**src/rtl/synchronous_fifo_pkg.sv**
```systemverilog
// synchronous_fifo_pkg: default geometry, thresholds and pointer/count types for synchronous_fifo_thresh
package synchronous_fifo_pkg;
  localparam int DEF_DATA_WIDTH = 8;
  localparam int DEF_ADDR_WIDTH = 5;
  localparam int DEF_AF_LEVEL = 2**DEF_ADDR_WIDTH - 4;
  localparam int DEF_AE_LEVEL = 4;
  typedef logic [DEF_ADDR_WIDTH:0] ptr_t;
  typedef logic [DEF_ADDR_WIDTH:0] count_t;
endpackage

```
**src/rtl/fifo_mem_2p.sv**
```systemverilog
// fifo_mem_2p: FIFO storage, one sync write port and one read port (registered, or combinational under FIFO_FWFT_EN)
module fifo_mem_2p import synchronous_fifo_pkg::*; #(
  parameter int DW = DEF_DATA_WIDTH,
  parameter int AW = DEF_ADDR_WIDTH
) (
  input  logic          clk,
  input  logic          rst,
  input  logic          we,
  input  logic [AW-1:0] waddr,
  input  logic [DW-1:0] wdata,
  input  logic          re,
  input  logic [AW-1:0] raddr,
  output logic [DW-1:0] rdata
);
  logic [DW-1:0] mem [2**AW];
  always_ff @(posedge clk) begin
    if (we) mem[waddr] <= wdata;
  end
`ifdef FIFO_FWFT_EN
  logic unused_rst;
  assign unused_rst = rst;
  assign rdata = re ? mem[raddr] : '0;
`else
  logic [DW-1:0] rdata_d, rdata_q;
  always_comb rdata_d = re ? mem[raddr] : rdata_q;
  always_ff @(posedge clk or negedge rst) begin
    if (!rst) rdata_q <= '0;
    else rdata_q <= rdata_d;
  end
  assign rdata = rdata_q;
`endif
endmodule

```
**src/rtl/synchronous_fifo_thresh.sv**
```systemverilog
// synchronous_fifo_thresh: single-clock FIFO with count, almost flags and sticky errors
// FIFO_FWFT_EN selects first-word-fall-through reads; default is registered reads.
module synchronous_fifo_thresh import synchronous_fifo_pkg::*; #(
  parameter int DATA_WIDTH = DEF_DATA_WIDTH,
  parameter int ADDR_WIDTH = DEF_ADDR_WIDTH,
  parameter int AF_LEVEL = 2**ADDR_WIDTH - 4,
  parameter int AE_LEVEL = DEF_AE_LEVEL
) (
  input  logic                  clk,
  input  logic                  rst,
  input  logic [DATA_WIDTH-1:0] data_in,
  input  logic                  wr_en,
  input  logic                  rd_en,
  input  logic                  clr_err,
  output logic [DATA_WIDTH-1:0] data_out,
  output logic                  rd_valid,
  output logic                  FIFO_full,
  output logic                  FIFO_empty,
  output logic                  almost_full,
  output logic                  almost_empty,
  output logic [ADDR_WIDTH:0]   count,
  output logic                  overflow,
  output logic                  underflow
);
  localparam logic [ADDR_WIDTH:0] DEPTH = (ADDR_WIDTH+1)'(2**ADDR_WIDTH);
  localparam logic [ADDR_WIDTH:0] AF = (ADDR_WIDTH+1)'(AF_LEVEL);
  localparam logic [ADDR_WIDTH:0] AE = (ADDR_WIDTH+1)'(AE_LEVEL);
  logic [ADDR_WIDTH:0] wr_ptr_q, wr_ptr_d, rd_ptr_q, rd_ptr_d, count_q, count_d;
  logic full_q, full_d, empty_q, empty_d, af_q, af_d, ae_q, ae_d;
  logic ovf_q, ovf_d, udf_q, udf_d, wr_acc, rd_acc, mem_re;
  always_comb begin
    rd_acc = rd_en & ~empty_q;
    wr_acc = wr_en & (~full_q | rd_acc);
    wr_ptr_d = wr_ptr_q + {{ADDR_WIDTH{1'b0}}, wr_acc};
    rd_ptr_d = rd_ptr_q + {{ADDR_WIDTH{1'b0}}, rd_acc};
    count_d = count_q + {{ADDR_WIDTH{1'b0}}, wr_acc} - {{ADDR_WIDTH{1'b0}}, rd_acc};
    full_d = count_d == DEPTH;
    empty_d = count_d == '0;
    af_d = count_d >= AF;
    ae_d = count_d <= AE;
    ovf_d = (wr_en & ~wr_acc) | (ovf_q & ~clr_err);
    udf_d = (rd_en & ~rd_acc) | (udf_q & ~clr_err);
  end
  always_ff @(posedge clk or negedge rst) begin
    if (!rst) begin
      wr_ptr_q <= '0;
      rd_ptr_q <= '0;
      count_q <= '0;
      full_q <= 1'b0;
      empty_q <= 1'b1;
      af_q <= 1'b0;
      ae_q <= 1'b1;
      ovf_q <= 1'b0;
      udf_q <= 1'b0;
    end else begin
      wr_ptr_q <= wr_ptr_d;
      rd_ptr_q <= rd_ptr_d;
      count_q <= count_d;
      full_q <= full_d;
      empty_q <= empty_d;
      af_q <= af_d;
      ae_q <= ae_d;
      ovf_q <= ovf_d;
      udf_q <= udf_d;
    end
  end
`ifdef FIFO_FWFT_EN
  assign mem_re = ~empty_q;
  assign rd_valid = ~empty_q;
`else
  logic rd_valid_q;
  assign mem_re = rd_acc;
  always_ff @(posedge clk or negedge rst) begin
    if (!rst) rd_valid_q <= 1'b0;
    else rd_valid_q <= rd_acc;
  end
  assign rd_valid = rd_valid_q;
`endif
  fifo_mem_2p #(.DW(DATA_WIDTH), .AW(ADDR_WIDTH)) u_mem (
    .clk(clk),
    .rst(rst),
    .we(wr_acc),
    .waddr(wr_ptr_q[ADDR_WIDTH-1:0]),
    .wdata(data_in),
    .re(mem_re),
    .raddr(rd_ptr_q[ADDR_WIDTH-1:0]),
    .rdata(data_out)
  );
  assign FIFO_full = full_q;
  assign FIFO_empty = empty_q;
  assign almost_full = af_q;
  assign almost_empty = ae_q;
  assign count = count_q;
  assign overflow = ovf_q;
  assign underflow = udf_q;
endmodule

```
**config.mk**
```make
export PLATFORM = ihp-sg13g2
export DESIGN_NAME = synchronous_fifo_thresh
export DESIGN_NICKNAME = d
export VERILOG_FILES = /design/src/rtl/synchronous_fifo_pkg.sv /design/src/rtl/fifo_mem_2p.sv /design/src/rtl/synchronous_fifo_thresh.sv
export SDC_FILE = /design/constraint.sdc
export NUM_CORES = 1
export LEC_CHECK = 0
export BUFFER_PORTS_ARGS = -buffer_cell sg13g2_buf_2
export CAP_MARGIN = 40
export CORE_ASPECT_RATIO = 0.9
export CORE_MARGIN = 17
export CORE_UTILIZATION = 54
export CTS_CLUSTER_DIAMETER = 80
export DETAILED_ROUTE_END_ITERATION = 12
export HOLD_SLACK_MARGIN = 0.05
export PLACE_DENSITY = 0.8
export SLEW_MARGIN = 0
export SYNTH_ARGS = -nofsm -noshare
export SYNTH_HDL_FRONTEND = slang
export SYNTH_HIERARCHICAL = 1
export SYNTH_SLANG_ARGS = --single-unit
```
**constraint.sdc**
```tcl
create_clock -name clk -period 2.4 [get_ports clk]
set_clock_uncertainty 0.15 [all_clocks]
set_input_delay 0.12 -clock clk [delete_from_list [all_inputs] [get_ports clk]]
set_output_delay 0.12 -clock clk [all_outputs]
set_load 0.005 [all_outputs]
```
==> results of run 1 <==
-- area by class of cell --
class	count	area, um^2
clock buffers	49	2027
fillers	1990	16350
flip-flops and latches	287	14060
multi-input cells	576	9771
clock inverters	1	5.443
tie cells	256	1858
repair buffers	157	1359
inverters	9	54.43
-- per-layer routing --
metal,up-vias,wire length (um),track usage [%]
Metal5,-,5,0
Metal4,2,542,0
Metal3,83,19560,14.87
Metal2,3582,21210,20.49
Metal1,4209,-,-
-- where the power goes --
| part | total, mW | internal, mW | switching [mW] |
|---|---|---|---|
| clock network | 4.07 | 2.69 | 1.38 |
| registers | 10.2 | 9.36 | 0.831 |
| logic | 5.00 | 3.08 | 1.92 |
-- sequential cells by signal, summed over array words and instances, names as in the netlist --
register / flops
FIFO_empty: 1
overflow: 1
rd_valid: 1
u_mem/mem: 256
count: 6
rd_ptr_q: 5
u_mem/rdata: 8
almost_full: 1
FIFO_full: 1
wr_ptr_q: 5
almost_empty: 1
underflow: 1
-- placed cells by master (no fill, tap or decap), types with 8 or more instances in the layout --
| cell type | count |
|---|---|
| tiehi | 256 |
| nor2b_1 | 8 |
| buf_8 | 10 |
| nand3_1 | 17 |
| buf_1 | 102 |
| mux2_1 | 357 |
| inv_1 | 9 |
| nand2b_1 | 17 |
| o21ai_1 | 13 |
| nor2_1 | 50 |
| mux4_1 | 42 |
| dlygate4sd3_1 | 13 |
| buf_2 | 39 |
| nand2_1 | 11 |
| xnor2_1 | 12 |
| dfrbpq_1 | 287 |
| buf_16 | 40 |
-- logic make-up (layout without fill, tap and decap cells) --
kind of cell    count (synthesis)  in the layout  share of synthesized area (%)
compound gates                 26             26                          1.066
xor+xnor                       16             16                         0.9224
buf+inv                       108            216                          5.325
flops                         287            287                          55.84
mux                           400            400                          32.16
other cells                     1            256                        0.02882
simple gates                  134            134                          4.655
-- cells in the mapped netlist, types with 4 or more instances --
master / count / area, um^2
buf_1: 38 / 275.8
buf_2: 39 / 353.8
nand2_1: 11 / 79.83
buf_16: 8 / 362.9
xor2_1: 4 / 58.06
buf_8: 10 / 235.9
mux2_1: 357 / 6477
nand2b_1: 17 / 154.2
or2_1: 4 / 36.29
nor2_1: 50 / 362.9
mux4_1: 42 / 1600
buf_4: 4 / 58.06
xnor2_1: 12 / 174.2
inv_1: 8 / 43.55
nand3_1: 17 / 154.2
dfrbpq_1: 287 / 14060
nor3_1: 7 / 63.50
o21ai_1: 13 / 117.9
nor2b_1: 8 / 72.58
a221oi_1: 4 / 58.06
a21oi_1: 6 / 54.43
-- worst max-delay path: stages --
cell and delay [ns]:
dlygate4sd3_1 0.35, buf_2 0.09, nand2_2 0.13, a21oi_2 0.20
nor2b_1 0.18, nand2b_1 0.28, nor2_1 0.43, mux2_1 0.25
-- path summary, 6_finish.rpt --
path,from,to,slack (ns)
worst min-delay path,u_mem/rdata[2],u_mem/rdata[2],0.15
worst max-delay path,rd_en,u_mem/mem[24][5],0.39
min in group asynchronous,rst,u_mem/rdata[1],0.23
worst max register to register,FIFO_empty,u_mem/mem[24][5],0.43
worst min register to register,u_mem/rdata[2],u_mem/rdata[2],0.15
max in group asynchronous,rst,wr_ptr_q[0],1.34
-- timing repair --
item	CTS	global route
hold endpoints to repair	47	0
endpoints found under the setup margin	0	0
setup buffers	0	0
hold buffers	13	0
-- per-stage QoR --
| step | setup slack [ns] | total power, mW | std cells | hold slack (ns) | utilization (%) |
|---|---|---|---|---|---|
| floorplan | 0.9917 | 14.26 | 1227 | 0.04382 | - |
| detailed placement | 0.4562 | 15.22 | 1272 | 0.1313 | 59.12 |
| finish | 0.3862 | 19.26 | 1335 | 0.1524 | 64.05 |
| global route | 0.3204 | 20.01 | 1335 | 0.1709 | 64.05 |
| CTS | 0.4404 | 19.31 | 1335 | 0.1387 | 64.05 |
| global placement | 0.4786 | 15.09 | 1272 | 0.1254 | 59.12 |
==> reports/qor.txt, run 1 <==
post-DP HPWL: 30,030 um
post-synthesis sequential area ratio: 55.84%
grt ovf: 0
DRC Markers: 0
drt via density: 5.900
drt initial violations: 334
hold-critical path depth: 2
die height: 238.9 um
Total GRT Usage: 8.705%
final setup violation count: 0
worst reg2reg path depth: 6
I/O pin cnt: 34
Setup crit end kind: register
largest net degree at the start of global routing: 9
port bufs: 33
crit path DAT: 2.05 ns
setup TNS: 0 ns
Clock Sinks: 287
endpoints failing hold: 0
Clock Latency Late Sink: 0.30 ns
drt total wl: 41,320 um
area of the mapped netlist: 25,180 um^2
core box area: 45,490 um^2
CTS tree: done
Worst VDD drop: 0.007592 V
max-fanout violation count: 0
fin crit share: 83.91%
antenna violations before repair: 0
max_slew headroom: 76.63%
CTS root buf: buf_8
max_cap viols: 0
PostCTS Resize Cnt: 0
Hold Path Class: reg -> reg
Required @ worst endpoint: 2.43 ns
post-layout minimum cycle time: 2.014 ns
outcome: complete, no violations
count of pins over their slew limit: 0
area delta synth->final: 15.71%
fin nets: 1,345
power per cell area: 661.0 nW/um^2
Fmax: 496.6 MHz
number of buffers created by CTS: 45
initial core utilization: 55.36%
Die ar.: 62,490 um^2
RePlAce Congestion: 0.4580
RSZ-0062 raised after global routing: no
vias: 7,876
share of cells above drive strength 1: 7.341%
startpoint types: primary input
Gate Count Post-Synth: 972
num rows: 53
post-route ant nets: 0
ys flop type: dfrbpq_1
tap cells: 0
WS Path Type: in -> reg
die width: 261.6 um
Seq cells post-synth: 287
Placed Area: 26,890 um^2
post-route cell area: 29,130 um^2
WL per Instance: 30.95 um
antenna cells: 0
number of global-route vias before repair: 8,752
leakage power figure: 1243 nW
CTS max path bufs: 3
htree depth: 3
Slew @ Worst Pin: 0.5860 ns
synth unique cells: 37
CTS clk-pin slew, worst paths: 0.03 ns
first-pass detailed-route iteration total: 4
Synth Area per Inst: 25.90 um^2
Synthesis Warnings: 4
maximum fanout along the worst path: 8
first-pass GRT wire length: 63,490 um
(Power assumes the default switching activity.)
==> run 2, diff against run 1 <==
PLACE_DENSITY = 0.83   (was 0.8)
clock period = 1.63 ns   (was 2.4 ns; I/O delays follow)
==> reports/qor.txt, run 2 (synthesized netlist as in run 1, its figures left out) <==
outcome: complete, no violations
most frequent cells in the layout: mux2_1, dfrbpq_1, tiehi
critical path's top delay family: buffers and inverters
Biggest register: u_mem/mem
Die ar.: 62,490 um^2
largest net degree at the start of global routing: 9
grt ovf: 0
number of global-route vias before repair: 9,004
drt total wl: 43,510 um
port bufs: 33
post-DP HPWL: 31,310 um
WL Metal2: 22,170 um
I/O pin cnt: 34
setup TNS: 0 ns
most common cell after layout, fill and taps aside: mux2_1
post-layout minimum cycle time: 1.579 ns
Total GRT Usage: 9.137%
RePlAce Congestion: 0.4518
fin crit share: 96.89%
Hold Path Class: reg -> reg
antenna cells: 0
routed length on Metal4: 855 um
startpoint types: primary input
WS Path Type: in -> reg
Slew @ Worst Pin: 0.3401 ns
Worst VDD drop: 0.01562 V
max_slew headroom: 86.44%
vias: 8,171
number of buffers created by CTS: 45
flip-flop count of the largest register after layout: 256
num rows: 53
max_cap viols: 0
die height: 238.9 um
DRC Markers: 0
max-fanout violation count: 0
initial core utilization: 55.36%
crit-path max cell delay: 0.36 ns
CTS max path bufs: 3
Cell Chain, Critical Path: dlygate4sd3_1, buf_2, inv_1, a21oi_2, nor2b_1, nand2b_1, buf_2, nor2_1, buf_2, mux2_1
share of cells above drive strength 1: 11.45%
antenna violations before repair: 0
most used cell, CP: buf_2
fillers: 1,945
WL Metal3: 20,480 um
WL per Instance: 32.13 um
Required @ worst endpoint: 1.67 ns
count of pins over their slew limit: 0
Slowest-stage cell, CP: dlygate4sd3_1
final setup margin: 0.05076 ns
Fmax: 633.2 MHz
Clock Sinks: 287
fin nets: 1,364
maximum fanout along the worst path: 8
CTS root buf: buf_8
first-pass detailed-route iteration total: 4
area delta synth->final: 17.55%
drt initial violations: 389
drt via density: 6.035
worst hold slack: 0.1641 ns
crit path DAT: 1.62 ns
RSZ-0062 raised after global routing: no
post-route ant nets: 0
final setup violation count: 0
Setup crit end kind: register
leakage power figure: 1230 nW
CTS tree: done
power per cell area: 971.0 nW/um^2
total power: 28.74 mW
first-pass GRT wire length: 66,330 um
Final Util: 65.07%
core box area: 45,490 um^2
Clock Latency Late Sink: 0.32 ns
CTS clk-pin slew, worst paths: 0.03 ns
die width: 261.6 um
tap cells: 0
htree depth: 3
Setup WS pre-CTS: 0.03772 ns
CP bufs+invs: 5
endpoints failing hold: 0
==> run 2: path summary, 6_finish.rpt <==
path	cells after the start	slack [ns]	start	endpoint
max	10	0.05	wr_en	u_mem/mem[4][2]
min	1	0.16	u_mem/mem[5][1]	u_mem/mem[5][1]
max reg2reg	8	0.07	rd_ptr_q[2]	u_mem/rdata[2]
min reg2reg	1	0.16	u_mem/mem[5][1]	u_mem/mem[5][1]
max in group asynchronous	3	0.76	rst	wr_ptr_q[1]
min in group asynchronous	2	0.24	rst	u_mem/rdata[4]
==> run 2: area by class of cell <==
cell class                 instances  area, um^2  share of cell area (%)
sequential                       287       14060                   47.50
timing repair buffer             176        1823                   6.161
clock inverter                     1       5.443                 0.01839
multi-input combinational        576        9771                   33.01
clock buffer                      49        2027                   6.847
inverter                           9       54.43                  0.1839
tie                              256        1858                   6.277
==> run 2: power by group <==
group | switching [mW] | internal (mW) | total (mW)
combinational | 2.97 | 4.75 | 7.72
clock | 2.09 | 3.96 | 6.05
sequential | 1.19 | 13.8 | 15.0
total | 6.26 | 22.5 | 28.7
==> run 2: worst reg2reg max path: stages (launching register included) <==
cell,delay (ns)
dfrbpq_1,0.20
buf_8,0.11
buf_2,0.13
buf_2,0.17
mux2_1,0.20
mux4_1,0.24
nand2b_1,0.10
nand3_1,0.06
o21ai_1,0.05
==> run 2: layer usage <==
layer   global-route usage (%)  up-vias  share of wire (%)
Metal4                  0.1168        0                2.0
Metal3                   15.75      110                 47
Metal2                   21.20     3810                 51
Metal5                       0        -                  0
Metal1                       -     4251                  -
==> run 2: metrics by stage <==
| stage | std cells | area (um^2) |
|---|---|---|
| 2_1_floorplan | 1227 | 27030 |
| 3_3_place_gp | 1290 | 27270 |
| 3_5_place_dp | 1290 | 27270 |
| 4_1_cts | 1353 | 29520 |
| 5_1_grt | 1354 | 29600 |
| 6_report | 1354 | 29600 |
==> run 2: repair_timing <==
action / in CTS / in global routing
resized for setup: 0 / 15
setup endpoints to repair: 0 / 103
hold buffers: 13 / 0
setup buffers: 0 / 1
endpoints found under the hold margin: 68 / 0
